The PDK used here is IHP SG13G2 with a modified .lib file: the timing, capacitance and power values were changed, while the .lef, .gds and wire RC files are unchanged. All results below are for the modified .lib, and differ from what the original PDK gives.

## config.mk

```make
export PLATFORM = ihp-sg13g2
export DESIGN_NAME = key_conditioner
export DESIGN_NICKNAME = d
export VERILOG_FILES = /design/src/rtl/key_conditioner_pkg.sv /design/src/rtl/key_conditioner_btn_debounce.sv /design/src/rtl/key_conditioner.sv
export SDC_FILE = /design/constraint.sdc
export NUM_CORES = 1
export LEC_CHECK = 0
export ABC_AREA = 1
export BUFFER_PORTS_ARGS = -buffer_cell sg13g2_buf_2
export CAP_MARGIN = 40
export CORE_ASPECT_RATIO = 0.5
export CORE_UTILIZATION = 55
export CTS_CLUSTER_DIAMETER = 40
export DETAILED_ROUTE_END_ITERATION = 8
export LIB_FILES = /design/modified/sg13g2_stdcell_typ_1p20V_25C.lib
export PLACE_DENSITY = 0.77
export SYNTH_ARGS = -nofsm -noshare
export SYNTH_HDL_FRONTEND = slang
export SYNTH_SLANG_ARGS = --single-unit
export TNS_END_PERCENT = 50
```

## constraint.sdc

```tcl
create_clock -name clk -period 3.2 [get_ports clk]
set_clock_uncertainty 0.15 [all_clocks]
set_input_delay 0.32 -clock clk [delete_from_list [all_inputs] [get_ports clk]]
set_output_delay 0.32 -clock clk [all_outputs]
set_load 0.01 [all_outputs]
```

## src/rtl/key_conditioner_pkg.sv

```systemverilog
// Shared definitions for the key conditioner: keypad FSM encoding,
// default timing constants and keypad pattern helpers.
`timescale 1ns/1ps
package key_conditioner_pkg;

    // Keypad FSM state encoding
    typedef enum logic [1:0] {
        IDLE      = 2'd0,
        DEB_PRESS = 2'd1,
        PRESSED   = 2'd2,
        DEB_REL   = 2'd3
    } kp_state_t;

    // Default timing, in clk cycles at 1 kHz
    localparam int DEF_DEB_CYC   = 20;
    localparam int DEF_RPT_DELAY = 500;
    localparam int DEF_RPT_RATE  = 100;

    localparam int KEY_N      = 10;
    localparam int KEY_CODE_W = 4;

    // Index of the highest set bit; only meaningful for a one-hot pattern
    function automatic logic [KEY_CODE_W-1:0] key_index(input logic [KEY_N-1:0] v);
        logic [KEY_CODE_W-1:0] idx;
        idx = '0;
        for (int i = 0; i < KEY_N; i++) begin
            if (v[i]) idx = KEY_CODE_W'(i);
        end
        return idx;
    endfunction

    // Number of keypad lines currently active
    function automatic logic [3:0] key_count(input logic [KEY_N-1:0] v);
        logic [3:0] n;
        n = '0;
        for (int i = 0; i < KEY_N; i++) begin
            n = n + {3'b000, v[i]};
        end
        return n;
    endfunction

endpackage

```

## src/rtl/key_conditioner_btn_debounce.sv

```systemverilog
// Single push-button conditioner: 2-flop synchroniser, stability counter
// holding a debounced level, and a one-cycle pulse on each debounced press.
`timescale 1ns/1ps
module btn_debounce
    import key_conditioner_pkg::*;
#(
    parameter int DEB_CYC = DEF_DEB_CYC
) (
    input  logic clk,
    input  logic rst,
    input  logic btn_raw,
    output logic pulse
);

    localparam int            CW       = (DEB_CYC > 1) ? $clog2(DEB_CYC) : 1;
    localparam logic [CW-1:0] CNT_LAST = CW'(DEB_CYC - 1);

    logic          sync_p0;
    logic          sync_p1;
    logic          level;
    logic [CW-1:0] cnt;

    // Saturating increment so the counter can never wrap
    function automatic logic [CW-1:0] cnt_inc(input logic [CW-1:0] c);
        return (c == CNT_LAST) ? c : c + CW'(1);
    endfunction

    // Two-flop synchroniser for the asynchronous button line
    always_ff @(posedge clk or negedge rst) begin
        if (!rst) begin
            sync_p0 <= 1'b0;
            sync_p1 <= 1'b0;
        end else begin
            sync_p0 <= btn_raw;
            sync_p1 <= sync_p0;
        end
    end

    // Level flips after DEB_CYC consecutive disagreeing samples; pulse on 0->1
    always_ff @(posedge clk or negedge rst) begin
        if (!rst) begin
            level <= 1'b0;
            cnt   <= '0;
            pulse <= 1'b0;
        end else begin
            pulse <= 1'b0;
            if (sync_p1 == level) begin
                cnt <= '0;
            end else if (cnt == CNT_LAST) begin
                level <= sync_p1;
                cnt   <= '0;
                pulse <= sync_p1;
            end else begin
                cnt <= cnt_inc(cnt);
            end
        end
    end

endmodule

```

## src/rtl/key_conditioner.sv

```systemverilog
// Front-panel input conditioner: debounced mode/start buttons and a
// debounced 10-key keypad with single-key acceptance and auto-repeat.
`timescale 1ns/1ps
module key_conditioner
    import key_conditioner_pkg::*;
#(
    parameter int DEB_CYC   = DEF_DEB_CYC,
    parameter int RPT_DELAY = DEF_RPT_DELAY,
    parameter int RPT_RATE  = DEF_RPT_RATE
) (
    input  logic                  clk,
    input  logic                  rst,
    input  logic                  mode_btn,
    input  logic                  start_btn,
    input  logic [KEY_N-1:0]      keypad_raw,
    output logic                  mode_pulse,
    output logic                  start_pulse,
    output logic                  key_valid,
    output logic [KEY_CODE_W-1:0] key_code,
    output logic                  key_held,
    output logic                  multi_key_err
);

    localparam int            CW       = (DEB_CYC > 1) ? $clog2(DEB_CYC) : 1;
    localparam logic [CW-1:0] DEB_FULL = CW'(DEB_CYC - 1);

    localparam int            RMAX      = (RPT_DELAY > RPT_RATE) ? RPT_DELAY : RPT_RATE;
    localparam int            RW        = (RMAX > 1) ? $clog2(RMAX) : 1;
    localparam logic [RW-1:0] DLY_LAST  = RW'(RPT_DELAY - 1);
    localparam logic [RW-1:0] RATE_LAST = RW'(RPT_RATE - 1);
    localparam logic [RW-1:0] RCNT_SAT  = RW'(RMAX - 1);

    // Button paths are fully independent of the keypad path
    btn_debounce #(.DEB_CYC(DEB_CYC)) u_mode_deb (
        .clk     (clk),
        .rst     (rst),
        .btn_raw (mode_btn),
        .pulse   (mode_pulse)
    );

    btn_debounce #(.DEB_CYC(DEB_CYC)) u_start_deb (
        .clk     (clk),
        .rst     (rst),
        .btn_raw (start_btn),
        .pulse   (start_pulse)
    );

    logic [KEY_N-1:0]      kp_p0;
    logic [KEY_N-1:0]      kp_p1;

    kp_state_t             state, state_nx;
    logic [CW-1:0]         cnt, cnt_nx;
    logic [RW-1:0]         rcnt, rcnt_nx;
    logic                  rep, rep_nx;
    logic [KEY_N-1:0]      pat, pat_nx;
    logic [KEY_CODE_W-1:0] code_nx;
    logic                  valid_nx;
    logic                  match;
    logic [3:0]            n_keys;
    logic [RW-1:0]         rpt_last;

    // Saturating increments so neither counter can wrap
    function automatic logic [CW-1:0] cnt_inc(input logic [CW-1:0] c);
        return (c == DEB_FULL) ? c : c + CW'(1);
    endfunction

    function automatic logic [RW-1:0] rcnt_inc(input logic [RW-1:0] c);
        return (c == RCNT_SAT) ? c : c + RW'(1);
    endfunction

    // Two-flop synchroniser for all keypad lines
    always_ff @(posedge clk or negedge rst) begin
        if (!rst) begin
            kp_p0 <= '0;
            kp_p1 <= '0;
        end else begin
            kp_p0 <= keypad_raw;
            kp_p1 <= kp_p0;
        end
    end

    assign match    = (kp_p1 == pat);
    assign n_keys   = key_count(kp_p1);
    // First repeat waits RPT_DELAY held cycles, later ones RPT_RATE
    assign rpt_last = rep ? RATE_LAST : DLY_LAST;

    // Keypad FSM next-state, counters and strobe decode
    always_comb begin
        state_nx = state;
        cnt_nx   = cnt;
        rcnt_nx  = rcnt;
        rep_nx   = rep;
        pat_nx   = pat;
        code_nx  = key_code;
        valid_nx = 1'b0;
        case (state)
            IDLE: begin
                if (n_keys == 4'd1) begin
                    pat_nx   = kp_p1;
                    cnt_nx   = '0;
                    state_nx = DEB_PRESS;
                end
            end
            DEB_PRESS: begin
                if (!match) begin
                    cnt_nx   = '0;
                    state_nx = IDLE;
                end else if (cnt_inc(cnt) == DEB_FULL) begin
                    cnt_nx   = '0;
                    rcnt_nx  = '0;
                    rep_nx   = 1'b0;
                    valid_nx = 1'b1;
                    code_nx  = key_index(pat);
                    state_nx = PRESSED;
                end else begin
                    cnt_nx = cnt_inc(cnt);
                end
            end
            PRESSED: begin
                if (!match) begin
                    // Any other pattern, including a second key, starts release
                    cnt_nx   = '0;
                    state_nx = DEB_REL;
                end else if (rcnt == rpt_last) begin
                    rcnt_nx  = '0;
                    rep_nx   = 1'b1;
                    valid_nx = 1'b1;
                end else begin
                    rcnt_nx = rcnt_inc(rcnt);
                end
            end
            DEB_REL: begin
                if (match) begin
                    // Bounce back to the held key: restart the repeat schedule
                    cnt_nx   = '0;
                    rcnt_nx  = '0;
                    rep_nx   = 1'b0;
                    state_nx = PRESSED;
                end else if (cnt_inc(cnt) == DEB_FULL) begin
                    cnt_nx   = '0;
                    state_nx = IDLE;
                end else begin
                    cnt_nx = cnt_inc(cnt);
                end
            end
            default: begin
                state_nx = IDLE;
            end
        endcase
    end

    // Keypad FSM state, counters and registered strobe/code
    always_ff @(posedge clk or negedge rst) begin
        if (!rst) begin
            state     <= IDLE;
            cnt       <= '0;
            rcnt      <= '0;
            rep       <= 1'b0;
            pat       <= '0;
            key_code  <= '0;
            key_valid <= 1'b0;
        end else begin
            state     <= state_nx;
            cnt       <= cnt_nx;
            rcnt      <= rcnt_nx;
            rep       <= rep_nx;
            pat       <= pat_nx;
            key_code  <= code_nx;
            key_valid <= valid_nx;
        end
    end

    assign key_held      = (state == PRESSED) || (state == DEB_REL);
    assign multi_key_err = (state == IDLE) && (n_keys > 4'd1);

endmodule

```

## ihp-sg13g2_excerpts/config.mk

```make
# Excerpt of ihp-sg13g2/config.mk
# A value set with ?= is a default, which the design's own settings replace.
export DONT_USE_CELLS += \
sg13g2_lgcp_1 \
sg13g2_sighold \
sg13g2_slgcp_1 \
sg13g2_dfrbp_2
export IO_PLACER_V ?= Metal2
export IO_PLACER_H ?= Metal3
export MIN_ROUTING_LAYER    ?= Metal2
export MAX_ROUTING_LAYER    ?= Metal5
```

## ihp-sg13g2_excerpts/tech.lef

```lef
# Excerpt of ihp-sg13g2/lef/sg13g2_tech.lef
LAYER Metal1
  TYPE ROUTING ;
  DIRECTION HORIZONTAL ;
  PITCH 0.42 ;
  WIDTH 0.16 ;
END Metal1
LAYER Metal2
  TYPE ROUTING ;
  DIRECTION VERTICAL ;
  PITCH 0.48 ;
  WIDTH 0.20 ;
END Metal2
LAYER Metal3
  TYPE ROUTING ;
  DIRECTION HORIZONTAL ;
  PITCH 0.42 ;
  WIDTH 0.20 ;
END Metal3
LAYER Metal4
  TYPE ROUTING ;
  DIRECTION VERTICAL ;
  PITCH 0.48 ;
  WIDTH 0.20 ;
END Metal4
LAYER Metal5
  TYPE ROUTING ;
  DIRECTION HORIZONTAL ;
  PITCH 0.42 ;
  WIDTH 0.20 ;
END Metal5
# Excerpt of ihp-sg13g2/lef/sg13g2_stdcell.lef
SITE CoreSite
  CLASS CORE ;
  SIZE 0.48 BY 3.78 ;
END CoreSite
```

## ihp-sg13g2_excerpts/setRC.tcl

```tcl
# Excerpt of ihp-sg13g2/setRC.tcl
# Resistance in kohm and capacitance in pF, per um of wire. Final timing uses extracted values instead.
set_layer_rc -layer Metal2 -resistance 2.53519E-03 -capacitance 1.69121E-04
set_layer_rc -layer Metal3 -resistance 1.54329E-03 -capacitance 1.82832E-04
set_layer_rc -layer Metal4 -resistance 6.31424E-04 -capacitance 1.66454E-04
set_layer_rc -layer Metal5 -resistance 6.84051E-04 -capacitance 8.57431E-05
set_wire_rc -signal -resistance 2.07259E-03 -capacitance 1.73072E-04
set_wire_rc -clock -resistance 2.48603E-03 -capacitance 1.44812E-04
```

## ihp-sg13g2_excerpts/modified/cells.lib

```liberty
/* modified .lib: these are not the original PDK's values */
/* Excerpt of the modified library that the flow read. Cells: for some kinds of gate, the type with
   the most total area after synthesis of run 1. It also covers part of the worst setup path after
   layout of run 1. Some of that path's arcs have their delay table, with only the index points near
   the path's slews and loads. Where several tables fit an arc's edges, the slowest sets its delay;
   tables that set no delay on this path are left out. Further tables are examples, with their first
   few index points only. Everything else is left out. */
/* /design/modified/sg13g2_stdcell_typ_1p20V_25C.lib (modified) */
library (sg13g2_stdcell_typ_1p20V_25C) {
  delay_model : table_lookup;
  capacitive_load_unit (1,pf);
  leakage_power_unit : "1pW";
  time_unit : "1ns";
  voltage_unit : "1V";
  input_threshold_pct_fall : 50;
  input_threshold_pct_rise : 50;
  nom_voltage : 1.2;
  output_threshold_pct_fall : 50;
  output_threshold_pct_rise : 50;
  slew_lower_threshold_pct_fall : 20;
  slew_lower_threshold_pct_rise : 20;
  slew_upper_threshold_pct_fall : 80;
  slew_upper_threshold_pct_rise : 80;
  power_lut_template (POWER_7x7ds1) {
    variable_1 : input_transition_time;
    variable_2 : total_output_net_capacitance;
  }
  lu_table_template (TIMING_DELAY_7x7ds1) {
    variable_1 : input_net_transition;
    variable_2 : total_output_net_capacitance;
  }
  power_lut_template (passive_POWER_7x1ds1) {
    variable_1 : input_transition_time;
  }
  cell (sg13g2_a21oi_1) {
    area : 9.072;
    cell_leakage_power : 119.056;
    pin (Y) {
      direction : "output";
      function : "!((A1*A2)+B1)";
      max_capacitance : 0.3;
    }
    pin (A1) {
      direction : "input";
      capacitance : 0.00235086;
      rise_capacitance : 0.00232902;
      fall_capacitance : 0.0023727;
    }
    pin (A2) {
      direction : "input";
      capacitance : 0.0023786;
      rise_capacitance : 0.00241474;
      fall_capacitance : 0.00234246;
    }
    pin (B1) {
      direction : "input";
      capacitance : 0.00224507;
      rise_capacitance : 0.00230006;
      fall_capacitance : 0.00219008;
    }
  }
  cell (sg13g2_a21oi_2) {
    area : 14.5152;
    pin (Y) {
      direction : "output";
      function : "!((A1*A2)+B1)";
      max_capacitance : 0.6;
      timing () {
        related_pin : "A1";
        timing_sense : negative_unate;
        timing_type : combinational;
        cell_fall (TIMING_DELAY_7x7ds1) {
          index_1 ("0.0186, 0.0966");
          index_2 ("0.001, 0.0468, 0.078");
          values ( \
            "0.0216567, 0.0801774, 0.118695", \
            "0.0382343, 0.105396, 0.14419" \
          );
        }
      }
    }
    pin (A1) {
      direction : "input";
      capacitance : 0.00453417;
      rise_capacitance : 0.00449133;
      fall_capacitance : 0.00457701;
    }
    pin (A2) {
      direction : "input";
      capacitance : 0.00474262;
      rise_capacitance : 0.00481366;
      fall_capacitance : 0.00467158;
    }
    pin (B1) {
      direction : "input";
      capacitance : 0.00439929;
      rise_capacitance : 0.00450969;
      fall_capacitance : 0.00428888;
    }
  }
  cell (sg13g2_buf_2) {
    area : 9.072;
    pin (X) {
      direction : "output";
      function : "A";
      max_capacitance : 0.6;
      timing () {
        related_pin : "A";
        timing_sense : positive_unate;
        timing_type : combinational;
        cell_rise (TIMING_DELAY_7x7ds1) {
          index_1 ("0.0186, 0.0966");
          index_2 ("0.001, 0.0468");
          values ( \
            "0.0319589, 0.0719351", \
            "0.0532998, 0.0938921" \
          );
        }
      }
    }
    pin (A) {
      direction : "input";
      capacitance : 0.00233114;
      rise_capacitance : 0.00237007;
      fall_capacitance : 0.00229221;
    }
  }
  cell (sg13g2_buf_4) {
    area : 14.5152;
    cell_leakage_power : 283.377;
    pin (X) {
      direction : "output";
      function : "A";
      max_capacitance : 1.2;
    }
    pin (A) {
      direction : "input";
      capacitance : 0.00329491;
      rise_capacitance : 0.00343469;
      fall_capacitance : 0.00315515;
    }
  }
  cell (sg13g2_dfrbpq_1) {
    area : 48.9888;
    cell_leakage_power : 403.308;
    pin (Q) {
      direction : "output";
      function : "IQ";
      max_capacitance : 0.3;
      timing () {
        related_pin : "CLK";
        timing_sense : non_unate;
        timing_type : rising_edge;
        cell_rise (TIMING_DELAY_7x7ds1) {
          index_1 ("0.0186, 0.0966");
          index_2 ("0.001, 0.0234, 0.039");
          values ( \
            "0.15006, 0.212694, 0.254277", \
            "0.186128, 0.249314, 0.291009" \
          );
        }
      }
    }
    pin (CLK) {
      direction : "input";
      capacitance : 0.00312974;
      rise_capacitance : 0.00335537;
      fall_capacitance : 0.0028665;
      internal_power () {
        rise_power (passive_POWER_7x1ds1) {
          index_1 ("0.0186, 0.0966");
          values ( \
            "0.0122619, 0.0118332" \
          );
        }
      }
    }
    pin (D) {
      direction : "input";
      capacitance : 0.00160417;
      rise_capacitance : 0.00159277;
      fall_capacitance : 0.00161558;
    }
    pin (RESET_B) {
      direction : "input";
      capacitance : 0.00574793;
      rise_capacitance : 0.00575915;
      fall_capacitance : 0.00573857;
    }
    ff (IQ,IQN) {
      clear : "RESET_B'";
      clocked_on : "CLK";
      next_state : "D";
    }
  }
  cell (sg13g2_inv_1) {
    area : 5.4432;
    cell_leakage_power : 60.4831;
    pin (Y) {
      direction : "output";
      function : "!(A)";
      max_capacitance : 0.3;
      timing () {
        related_pin : "A";
        timing_sense : negative_unate;
        timing_type : combinational;
        cell_rise (TIMING_DELAY_7x7ds1) {
          index_1 ("0.0186, 0.0966");
          index_2 ("0.001, 0.0234");
          values ( \
            "0.0180969, 0.0747093", \
            "0.0350534, 0.112094" \
          );
        }
      }
      internal_power () {
        related_pin : "A";
        rise_power (POWER_7x7ds1) {
          index_1 ("0.0186, 0.0966, 0.174");
          index_2 ("0.001, 0.0234");
          values ( \
            "0.00226237, 0.00290927", \
            "0.0022617, 0.00254917", \
            "0.00253509, 0.00246617" \
          );
        }
      }
    }
    pin (A) {
      direction : "input";
      capacitance : 0.00329757;
      rise_capacitance : 0.00335708;
      fall_capacitance : 0.00323807;
    }
  }
  cell (sg13g2_nand2_1) {
    area : 7.2576;
    cell_leakage_power : 64.184;
    pin (Y) {
      direction : "output";
      function : "!(A*B)";
      max_capacitance : 0.3;
      timing () {
        related_pin : "A";
        timing_sense : negative_unate;
        timing_type : combinational;
        cell_rise (TIMING_DELAY_7x7ds1) {
          index_1 ("0.0186, 0.0966, 0.174");
          index_2 ("0.001, 0.0234");
          values ( \
            "0.0170385, 0.0651452", \
            "0.0327792, 0.0971347", \
            "0.0406345, 0.122481" \
          );
        }
      }
      internal_power () {
        related_pin : "B";
        rise_power (POWER_7x7ds1) {
          index_1 ("0.0186, 0.0966");
          index_2 ("0.001, 0.0234");
          values ( \
            "0.00257032, 0.00276473", \
            "0.00236931, 0.00258536" \
          );
        }
      }
    }
    pin (A) {
      direction : "input";
      capacitance : 0.00230874;
      rise_capacitance : 0.00234211;
      fall_capacitance : 0.00227538;
    }
    pin (B) {
      direction : "input";
      capacitance : 0.0023825;
      rise_capacitance : 0.00247682;
      fall_capacitance : 0.00228816;
    }
  }
  cell (sg13g2_nor2_1) {
    area : 7.2576;
    cell_leakage_power : 86.2404;
    pin (Y) {
      direction : "output";
      function : "!(A+B)";
      max_capacitance : 0.3;
    }
    pin (A) {
      direction : "input";
      capacitance : 0.00234132;
      rise_capacitance : 0.00231938;
      fall_capacitance : 0.00236327;
    }
    pin (B) {
      direction : "input";
      capacitance : 0.00224768;
      rise_capacitance : 0.00230443;
      fall_capacitance : 0.00219091;
    }
  }
  cell (sg13g2_nor2b_1) {
    area : 9.072;
    pin (Y) {
      direction : "output";
      function : "!(A+!B_N)";
      max_capacitance : 0.3;
      timing () {
        related_pin : "A";
        timing_sense : negative_unate;
        timing_type : combinational;
        cell_rise (TIMING_DELAY_7x7ds1) {
          index_1 ("0.0186, 0.0966");
          index_2 ("0.001, 0.0234");
          values ( \
            "0.0286108, 0.136151", \
            "0.0471858, 0.164722" \
          );
        }
      }
    }
    pin (A) {
      direction : "input";
      capacitance : 0.00225108;
      rise_capacitance : 0.00230798;
      fall_capacitance : 0.00219418;
    }
    pin (B_N) {
      direction : "input";
      capacitance : 0.00174477;
      rise_capacitance : 0.00176802;
      fall_capacitance : 0.00172152;
    }
  }
  cell (sg13g2_o21ai_1) {
    area : 9.072;
    cell_leakage_power : 89.9144;
    pin (Y) {
      direction : "output";
      function : "!((A1+A2)*B1)";
      max_capacitance : 0.3;
      timing () {
        related_pin : "A1";
        timing_sense : negative_unate;
        timing_type : combinational;
        cell_rise (TIMING_DELAY_7x7ds1) {
          index_1 ("0.0186, 0.0966");
          index_2 ("0.001, 0.0234, 0.039");
          values ( \
            "0.0621626, 0.207973, 0.307815", \
            "0.0886739, 0.23811, 0.338215" \
          );
        }
      }
    }
    pin (A1) {
      direction : "input";
      capacitance : 0.0028321;
      rise_capacitance : 0.00290991;
      fall_capacitance : 0.00275429;
    }
    pin (A2) {
      direction : "input";
      capacitance : 0.0028061;
      rise_capacitance : 0.00296313;
      fall_capacitance : 0.00264907;
    }
    pin (B1) {
      direction : "input";
      capacitance : 0.00269609;
      rise_capacitance : 0.00277168;
      fall_capacitance : 0.0026205;
    }
  }
  cell (sg13g2_xnor2_1) {
    area : 14.5152;
    cell_leakage_power : 138.285;
    pin (Y) {
      direction : "output";
      function : "!(A^B)";
      max_capacitance : 0.3;
      timing () {
        related_pin : "B";
        timing_sense : positive_unate;
        timing_type : combinational;
        when : "A";
        cell_rise (TIMING_DELAY_7x7ds1) {
          index_1 ("0.0186, 0.0966, 0.174");
          index_2 ("0.001, 0.0234, 0.039");
          values ( \
            "0.0422046, 0.0836355, 0.110176", \
            "0.0622052, 0.10457, 0.131358", \
            "0.075441, 0.11836, 0.145277" \
          );
        }
      }
      timing () {
        related_pin : "B";
        timing_sense : non_unate;
        timing_type : combinational;
        cell_rise (TIMING_DELAY_7x7ds1) {
          index_1 ("0.0186, 0.0966");
          index_2 ("0.001, 0.0234");
          values ( \
            "0.0292268, 0.11173", \
            "0.0467722, 0.134058" \
          );
        }
      }
    }
    pin (A) {
      direction : "input";
      capacitance : 0.00427256;
      rise_capacitance : 0.00429778;
      fall_capacitance : 0.00424734;
    }
    pin (B) {
      direction : "input";
      capacitance : 0.00386712;
      rise_capacitance : 0.0038833;
      fall_capacitance : 0.00385093;
    }
  }
}
```

(results with the modified .lib)
* Word level (Yosys, flattened, before mapping) *
Index checks and enable logic that the tools add are counted.
Widths: inputs -> output; s select.

word-level totals
  flip-flop bits (word level) = 70
  input port bits = 14
  output and inout port bits = 9
  word-level logic and storage cells = 120

operators by class
  $add $sub $neg = 13
  $lt $le $gt $ge = 1
  eq/ne operators = 23
  muxes and demuxes = 50
  bitwise logic cells = 2
  reductions and logical operators = 12

operator list
  cell                 count
  $mux 9               7
  $mux 5               10
  $mux 4               8
  $pmux 9 s3           1
  $add 4x1->4          6
  $eq 5x5->1 const B   4
  $pmux 5 s4           1
  $add 5x1->5 const B  3
  $mux 1               14
  $ne 2x2->1 const B   7
  $mux 2               6
  $reduce_and 6->1     2
  $eq 10x10->1         1
  $add 9x1->9 const B  1
  $eq 9x9->1           1
  $eq 9x9->1 const B   1
  $ne 3x3->1 const B   3
  $pmux 2 s4           1
  $reduce_and 2->1     4
  $add 3x1->4          1
  $eq 2x2->1 const B   2
  $eq 4x1->1 const B   1
  $gt 4x1->1 const B   1
  $reduce_and 4->1     1
  other kinds (12)     14

* Depth between registers and ports, before layout *
Gate-level depths: netlist of run 1.

  depth in word-level cells = 12
  mapped depth = 16
  depth with buffers taken out = 16

* Cells and area by module *
From an unflattened synthesis of run 1, not the netlist that was laid out.

unflattened totals
  cells, all modules = 327
  area total of the unflattened synthesis = 5719.0 um^2

modules (own cells, without submodules)
  module           times used  cells an instance  area an instance (um^2)  sequential area each (um^2)
  key_conditioner  1           261                4401.7                   2547.4
  btn_debounce     2           33                 658.6                    440.9

* Least setup slack after synthesis of run 1 *
Ideal clock, no wire load.

  path type = register to output
  start = register kp_p1[0]
  end = output port multi_key_err
  arrival = 0.668 ns
  path slack = 2.062 ns
  stages on the path, launching flop included = 9
  path through = dfrbpq_1 > xnor2_1 > xnor2_1 > xnor2_1 > xnor2_1 > xnor2_1 > xnor2_1 > a21oi_2 > nor2b_1

between the ends
  word-level cells in the longest chain between the ends = 11

ends and longest elaborated chain
  item                       line                       source
  start: declaration         key_conditioner.sv:49      logic [KEY_N-1:0] kp_p1;
  start signal: assignment   key_conditioner.sv:78      kp_p1 <= kp_p0;
  $add 1x1->2                key_conditioner_pkg.sv:37  n = n + {3'b000, v[i]};
  $add 2x1->3                key_conditioner_pkg.sv:37
  $add 3x1->4                key_conditioner_pkg.sv:37
  $add 4x1->4 (6 in series)  key_conditioner_pkg.sv:37
  $gt 4x1->1                 key_conditioner.sv:174     assign multi_key_err = (state == IDLE) && (n_keys > 4'd1);
  $logic_and 1x1->1          key_conditioner.sv:174
  end: declaration           key_conditioner.sv:21      output logic multi_key_err

No other way between the ends.

* Worst setup path after layout of run 1 *
Same ends and word-level chain as after synthesis.

* Cells and area after synthesis of run 1, for the excerpt's cell types *
cells by type
  cell                           count  area (um^2)
  dfrbpq_1                       70     3429.2
  inv_1                          56     304.8
  nand2_1                        40     290.3
  nor2_1                         39     283.0
  a21oi_1                        28     254.0
  xnor2_1                        16     232.2
  o21ai_1                        15     136.1
  a21oi_2                        3      43.5
  buf_4                          2      29.0
  nor2b_1                        3      27.2
  types not in the excerpt (15)  69     758.3
  all cells                      341    5787.8

* Cell delays on the worst setup path of the routed design of run 1 *
Extracted parasitics: loads include the wires, and delays are computed at the effective capacitance, not at the whole load.

launch
  path type = register to output
  clock arrival at the launching flip-flop = 0.1409 ns

arcs
  cell      pins      edge in and out  input wire delay (ns)  slew at the input (ns)  fanout  load (pF)  cell delay (ns)
  dfrbpq_1  CLK to Q  rise to rise     0.0000                 0.0129                  4       0.0189     0.1973
  xnor2_1   B to Y    rise to rise     0.0002                 0.0808                  2       0.0077     0.0708
  xnor2_1   B to Y    rise to rise     0.0000                 0.0605                  2       0.0075     0.0651
  xnor2_1   B to Y    rise to rise     0.0000                 0.0581                  2       0.0083     0.0659
  xnor2_1   B to Y    rise to rise     0.0000                 0.0614                  2       0.0080     0.0663
  xnor2_1   B to Y    rise to rise     0.0001                 0.0604                  3       0.0131     0.0845
  xnor2_1   B to Y    rise to rise     0.0001                 0.0843                  1       0.0063     0.0690
  a21oi_2   A1 to Y   rise to fall     0.0001                 0.0544                  2       0.0108     0.0426
  nor2b_1   A to Y    fall to rise     0.0001                 0.0327                  1       0.0040     0.0467
  buf_2     A to X    rise to rise     0.0000                 0.0428                  1       0.0168     0.0522

at the end point
  arrival = 0.9024 ns
  data required time = 2.7300 ns
  path slack = 1.8276 ns

(results with the modified .lib)
==> results.yml, run 1 <==
critical_path:
  crit_family: "XOR/XNOR gates"
  cp_max_fo: 4
  startpoint_type: "flop"
  path_cells: "xnor2_1, xnor2_1, xnor2_1, xnor2_1, xnor2_1, xnor2_1, a21oi_2, nor2b_1, buf_2"
  arrival_ns: 0.90
  criticalPathCategory: "reg -> out"
  endpoint_kind: "primary output"
  critPathSlowestCell: "dfrbpq_1"
  max_stage_delay_ns: 0.20
  cp.required_ns: 2.73
  path_buf_inv: 1
  cpMostUsedCell: "xnor2_1"
floorplan:
  die_area_um2: 19400
  fp-row-count: 18
  start_util_pct: 58.9
  io_pins: 23
  core-area_um2: 9830
  tap-cell-count: 0
  die_w_um: 180
  die_h_um: 108
synthesis:
  ys_warn_count: 1
  ys_types: 25
  netlist_instances: 341
  synthesis.nets: 355
  ys_seq_area_share_pct: 59.2
  synthFlopType: "dfrbpq_1"
  syn-cell-area_um2: 5790
  avgSynthCellArea_um2: 17.0
  yosysTopAreaCellShare_pct: 59.2
  synth_seq_cells: 70
  netlist_top_cells_area: "dfrbpq_1 59%, inv_1 5.3%, nand2_1 5.0%, nor2_1 4.9%, a21oi_1 4.4%"
  synth_top_cell_by_area: "dfrbpq_1"
power:
  power_frac_clock_pct: 47.5
  pwr_density_cell_nw_per_um2: 470
  intPower_mw: 2.78
  swShare_pct: 13.7
  p_leak_nw: 202
  ir_drop_mv: 7.38
  p_sw_mw: 0.441
  combPwrFrac_pct: 6.5
  power_frac_seq_pct: 46.0
cts:
  clock_latency_ns: 0.15
  cts_hold_buffers: 0
  cts_root_buf: "buf_8"
  cts_resized: 0
  clockBufferDepth: 2
  htree_levels: 4
  cts_setup_buffers: 0
  clock-sinks: 70
  clk_pin_slew_ns: 0.01
  cts_buffers: 17
  cts_tree: "built"
grt:
  grt_pass1_wl_um: 14200
  antenna_found_initial: 0
  grtUsageTotal_pct: 6.44
  grt_max_degree: 17
  grt.overflow.total: 0
  grt_pass1_vias: 2444
sta:
  drv_fanout: 1
  slew_headroom_pct: 91.9
  slew_viol_final: 0
  fmax_mhz: 729
  hold_violations: 0
  finalSetupViolCount: 0
  rsz0062_at_grt: "no"
  tightestPinTransition_ns: 0.203
  fin_crit_sh_pct: 42.9
  min_period_ns: 1.37
  finalSetupTns_ns: 0
drt:
  wirelength_um: 8230
  first_iter_violations: 153
  ant_nets: 0
  vias: 2306
  drc: 0
  first_pass_iters: 4
  avgViaCountPerCell: 5.77
  post_drt_wl_per_cell_um: 20.6
layout:
  diodes: 0
  drive_gt1_share_pct: 15.3
  final_cell_mix: "70 x dfrbpq_1, 66 x inv_1, 40 x nand2_1, 39 x nor2_1, 28 x a21oi_1"
  fin_nets: 406
  final_common_cell: "dfrbpq_1"
  final_core_util_pct: 69.7
  area_growth_pct: 18.3
outcome:
  status: "finished with violations"
  violations: "max-fanout violations"
hold_path:
  hp-class: "reg -> reg"
job:
  maxCapViolations: 0
placement:
  port_buffers: 22
  finalWeightedCongestion: 0.456
  dp_hpwl_um: 6000
[worst reg2reg max path, stage by stage (launching register included)]
cell and delay [ns]:
dfrbpq_1 0.24, inv_1 0.07, nor2_2 0.09, inv_1 0.08
nor2_2 0.09, inv_1 0.05, nor4_1 0.12, a21oi_2 0.08
inv_1 0.04, a21oi_1 0.02, nand2b_1 0.06, nand2b_1 0.03
[cells in the mapped netlist (5+ instances only)]
cell,number
nor4_1,5
xor2_1,8
nand2_2,7
nand2_1,40
xnor2_1,16
a21oi_1,28
nor3_1,12
inv_1,56
o21ai_1,15
nand3_1,11
nor2_2,5
dfrbpq_1,70
nor2_1,39
nand2b_1,6
[sequential cells by signal (all words and copies together) (netlist names)]
name,flops
u_mode_deb.level,1
u_mode_deb.cnt,5
u_mode_deb.pulse,1
rcnt,9
state,2
u_mode_deb.sync_p0,1
pat,10
key_valid,1
u_start_deb.sync_p1,1
u_start_deb.level,1
rep,1
kp_p0,10
u_start_deb.pulse,1
u_mode_deb.sync_p1,1
kp_p1,10
cnt,5
key_code,4
u_start_deb.cnt,5
u_start_deb.sync_p0,1
[power by group through the flow]
| stage | Combinational (mW) | Sequential (mW) | Clock (mW) |
|---|---|---|---|
| detailed placement | 0.208 | 1.49 | 0 |
| finish | 0.210 | 1.48 | 1.53 |
| CTS | 0.210 | 1.48 | 1.54 |
| global placement | 0.202 | 1.48 | 0 |
| global route | 0.234 | 1.49 | 1.58 |
| floorplan | 0.160 | 1.47 | 0 |
[layer usage]
metal / wire [µm] / GRT usage (%) / vias to the layer above
Metal2: 4470 / 17.0 / 1017
Metal1: - / - / 1249
Metal4: 203 / 0 / 0
Metal3: 3550 / 9.92 / 40
Metal5: 0 / 0 / -
[final timing paths]
path | cells after the start | slack (ns) | from | endpoint
max | 9 | 1.83 | kp_p1[0] | multi_key_err
max reg2reg | 11 | 1.96 | state[1] | rcnt[6]
max in group asynchronous | 6 | 2.05 | rst | pat[0]
min in group asynchronous | 1 | 0.19 | rst | u_start_deb.sync_p0
min | 0 | 0.03 | kp_p0[4] | kp_p1[4]
min reg2reg | 0 | 0.03 | kp_p0[4] | kp_p1[4]
[layout make-up]
class                           instances  area [µm²]
Clock inverter                         10        54.4
Multi-Input combinational cell        211        2010
Timing Repair Buffer                   34         287
Sequential cell                        70        3430
Clock buffer                           17         749
Inverter                               58         323
Fill cell                             430        2980
[logic make-up (layout without fill, tap and decap cells)]
family          count (synthesis)  after routing  synth area share [%]
simple gates                  135            135                  19.9
flops                          70             70                  59.2
buf+inv                        60            119                  6.08
compound gates                 52             52                  8.71
xor+xnor                       24             24                  6.02
[stage by stage]
stage	area (µm²)	setup WS, ns	hold slack, ns	total power, mW	instances
after CTS	6850	1.82	0.0319	3.24	400
after global placement	6050	1.93	0.0282	1.69	373
after global routing	6850	1.74	0.0336	3.31	400
after floorplan	5790	2.06	0.0266	1.63	341
final	6850	1.83	0.0283	3.22	400
after detailed placement	6050	1.88	0.0285	1.69	373
No activity file was read; power rests on OpenSTA's default activity.
==> run 2: changes to the inputs <==
--- a/config.mk
+++ b/config.mk
@@ -5,11 +5,11 @@
 export SDC_FILE = /design/constraint.sdc
 export NUM_CORES = 1
 export LEC_CHECK = 0
-export ABC_AREA = 1
+export ABC_AREA = 0
 export BUFFER_PORTS_ARGS = -buffer_cell sg13g2_buf_2
 export CAP_MARGIN = 40
 export CORE_ASPECT_RATIO = 0.5
-export CORE_UTILIZATION = 55
+export CORE_UTILIZATION = 53
 export CTS_CLUSTER_DIAMETER = 40
 export DETAILED_ROUTE_END_ITERATION = 8
 export LIB_FILES = /design/modified/sg13g2_stdcell_typ_1p20V_25C.lib
==> constraint.sdc (replaced) <==
create_clock -name clk -period 1.1 [get_ports clk]
set_clock_uncertainty 0.15 [all_clocks]
set_input_delay 0.11 -clock clk [delete_from_list [all_inputs] [get_ports clk]]
set_output_delay 0.11 -clock clk [all_outputs]
set_load 0.01 [all_outputs]
(results with the modified .lib)
==> run 2 against run 1 <==
Flip-flop and latch count did not move. Sequential share of layout area fell by 6.8 points. Largest power group unchanged. Largest cell class unchanged. Via count increased by 16%. Register-to-register slack worse by 2.0 ns. Combinational power grew to 5.0 times the previous value. The flow finishes with violations (max-fanout violations, negative setup slack).
==> results.yml, run 2 <==
outcome:
  status: "finished with violations"
  violations: "max-fanout violations, negative setup slack"
power:
  power_frac_clock_pct: 45.9
  combPwrFrac_pct: 10.8
  swShare_pct: 14.7
  p_leak_nw: 199
  ir_drop_mv: 24.9
  pwr_density_cell_nw_per_um2: 1240
  p_sw_mw: 1.45
  intPower_mw: 8.45
  power_frac_seq_pct: 43.3
  p_total_mw: 9.90
cts:
  cts_tree: "built"
  htree_levels: 4
  clock-sinks: 70
  clk_pin_slew_ns: 0.01
  cts_buffers: 17
  cts_root_buf: "buf_8"
  clock_latency_ns: 0.15
  clockBufferDepth: 2
drt:
  vias: 2686
  drc: 0
  wirelength_um: 10500
  post_drt_wl_per_cell_um: 23.4
  avgViaCountPerCell: 5.96
  ant_nets: 0
  first_pass_iters: 4
  first_iter_violations: 215
synthesis:
  synthTopCellsByCount: "70 x dfrbpq_1, 24 x nor2_1, 23 x a21oi_1"
  ys_seq_area_share_pct: 58.8
  netlist_top_cells_area: "dfrbpq_1 59%, mux2_1 6.5%, xnor2_1 5.5%, a21oi_1 3.6%, o21ai_1 3.1%"
  synth_most_common_cell: "dfrbpq_1"
  ys_warn_count: 1
  synth_seq_cells: 70
  yosysTopAreaCellShare_pct: 58.8
  ys_types: 26
  netlist_instances: 299
  synth_top_cell_by_area: "dfrbpq_1"
  syn-cell-area_um2: 5830
  synthesis.nets: 313
  avgSynthCellArea_um2: 19.5
  synthFlopType: "dfrbpq_1"
critical_path:
  worstReg2RegStart: "kp_p1[9]"
  cp_max_fo: 5
  startpoint_type: "flop"
  criticalPathCategory: "reg -> reg"
  critPathSlowestCell: "dfrbpq_2"
  max_stage_delay_ns: 0.17
  arrival_ns: 1.06
  path_buf_inv: 4
  reg2reg_depth: 10
  path_cells: "buf_2, o21ai_1, nand3_1, a21oi_1, inv_2, nor4_2, nand3_1, buf_4, buf_8, mux2_1"
  endpoint_kind: "flop"
  cpMostUsedCell: "nand3_1"
  r2r_setup_slack_ns: -0.08
  r2r-end: "pat[7]"
  crit_family: "simple AND/OR/NAND/NOR gates"
  cp.required_ns: 0.98
grt:
  busiest_layer: "Metal2"
  grt_pass1_vias: 2793
  grtUsagemetal3_pct: 10.9
  grt.overflow.total: 0
  grt_use_metal2_pct: 20.0
  grt_pass1_wl_um: 17300
  grtUsagemetal4_pct: 0.473
  antenna_found_initial: 0
  grtUsageTotal_pct: 7.57
  grt_max_degree: 17
floorplan:
  io_pins: 23
  fp-row-count: 19
  core-area_um2: 10600
  start_util_pct: 54.9
  tap-cell-count: 0
  die_area_um2: 20000
  die_h_um: 109
  die_w_um: 183
sta:
  slew_headroom_pct: 93.5
  rsz0062_at_grt: "yes"
  layout_setup_ws_ns: -0.0818
  tightestPinTransition_ns: 0.164
  fin_crit_sh_pct: 107
  slew_viol_final: 0
  hold_violations: 0
  drv_fanout: 1
  finalSetupTns_ns: -1.05
  min_period_ns: 1.18
  fmax_mhz: 846
  finalSetupViolCount: 21
  hold_ws_ns: 0.0332
layout:
  final_core_util_pct: 75.2
  area_growth_pct: 36.9
  stdcell_count: 451
  fin_nets: 454
  final_common_cell: "buf_1"
  fin_area_um2: 7980
  drive_gt1_share_pct: 19.7
  reg.largest.list: "kp_p0 x10, kp_p1 x10, pat x10"
  nFillCells: 416
  final_cell_mix: "78 x buf_1, 58 x dfrbpq_1, 30 x buf_2, 22 x xnor2_1"
  diodes: 0
placement:
  dpl.cell_count: 394
  port_buffers: 22
  dp_hpwl_um: 6950
  place_area_um2: 6610
  finalWeightedCongestion: 0.499
  pre_cts_ws_ns: -0.0682
hold_path:
  whs_endpoint: "u_mode_deb.sync_p1"
  min_from: "u_mode_deb.sync_p0"
  holdPathStages: 0
  hp-class: "reg -> reg"
job:
  maxCapViolations: 0
run 2: cell types whose count changed in the layout (fill, tap and decap cells not counted), moves of 12 or more:
cell / change
nor2_1: -18
inv_1: -45
mux2_1: +21
dlygate4sd3_1: +13
dfrbpq_2: +12
nand2_1: -25
buf_1: +66
dfrbpq_1: -12
run 2: worst max-delay path by stage:
stage | start | to | cells after the start
finish | kp_p1[9] | pat[7] | 10
global route | kp_p1[9] | cnt[4] | 12
CTS | kp_p1[3] | multi_key_err | 8
detailed placement | kp_p1[9] | cnt[4] | 11
global placement | kp_p1[5] | rcnt[8] | 7
floorplan | kp_p1[3] | rcnt[8] | 8
run 2: layout make-up:
| cell class | count | area [µm²] | share of cell area [%] |
|---|---|---|---|
| clock inverters | 10 | 54.4 | 0.682 |
| repair buffers | 127 | 1240 | 15.6 |
| inverters | 12 | 67.1 | 0.841 |
| multi-input cells | 212 | 2390 | 30.0 |
| flip-flops and latches | 70 | 3450 | 43.2 |
| clock buffers | 20 | 771 | 9.66 |
run 2: cells by family after synthesis:
| group | after synthesis | synth area share (%) |
|---|---|---|
| XOR/XNOR | 32 | 7.97 |
| AND/OR/NAND/NOR | 109 | 16.7 |
| AO/OA/AOI/OAI | 50 | 8.09 |
| multiplexers | 21 | 6.54 |
| buffers and inverters | 17 | 1.90 |
| flip-flops | 70 | 58.8 |
run 2: layer usage:
metal / share of wire [%] / wire [µm]
Metal4: 3.2 / 338
Metal3: 41 / 4280
Metal2: 56 / 5920
Metal5: 0 / 0
run 2: repair_timing:
item / CTS / global route
endpoints found under the setup margin: 26 / 30
pin swaps: 15 / 20
setup buffers: 9 / 8
gates resized for setup: 27 / 15
hold buffers: 13 / 0
endpoints found under the hold margin: 15 / 0
gates cloned: 0 / 0
run 2: power by group through the flow:
stage / Combinational, mW / Clock, mW / Sequential [mW]
floorplan: 0.518 / 0 / 4.29
global placement: 0.896 / 0 / 4.27
detailed placement: 0.928 / 0 / 4.28
CTS: 1.03 / 4.57 / 4.28
global route: 1.16 / 4.70 / 4.30
finish: 1.06 / 4.55 / 4.29
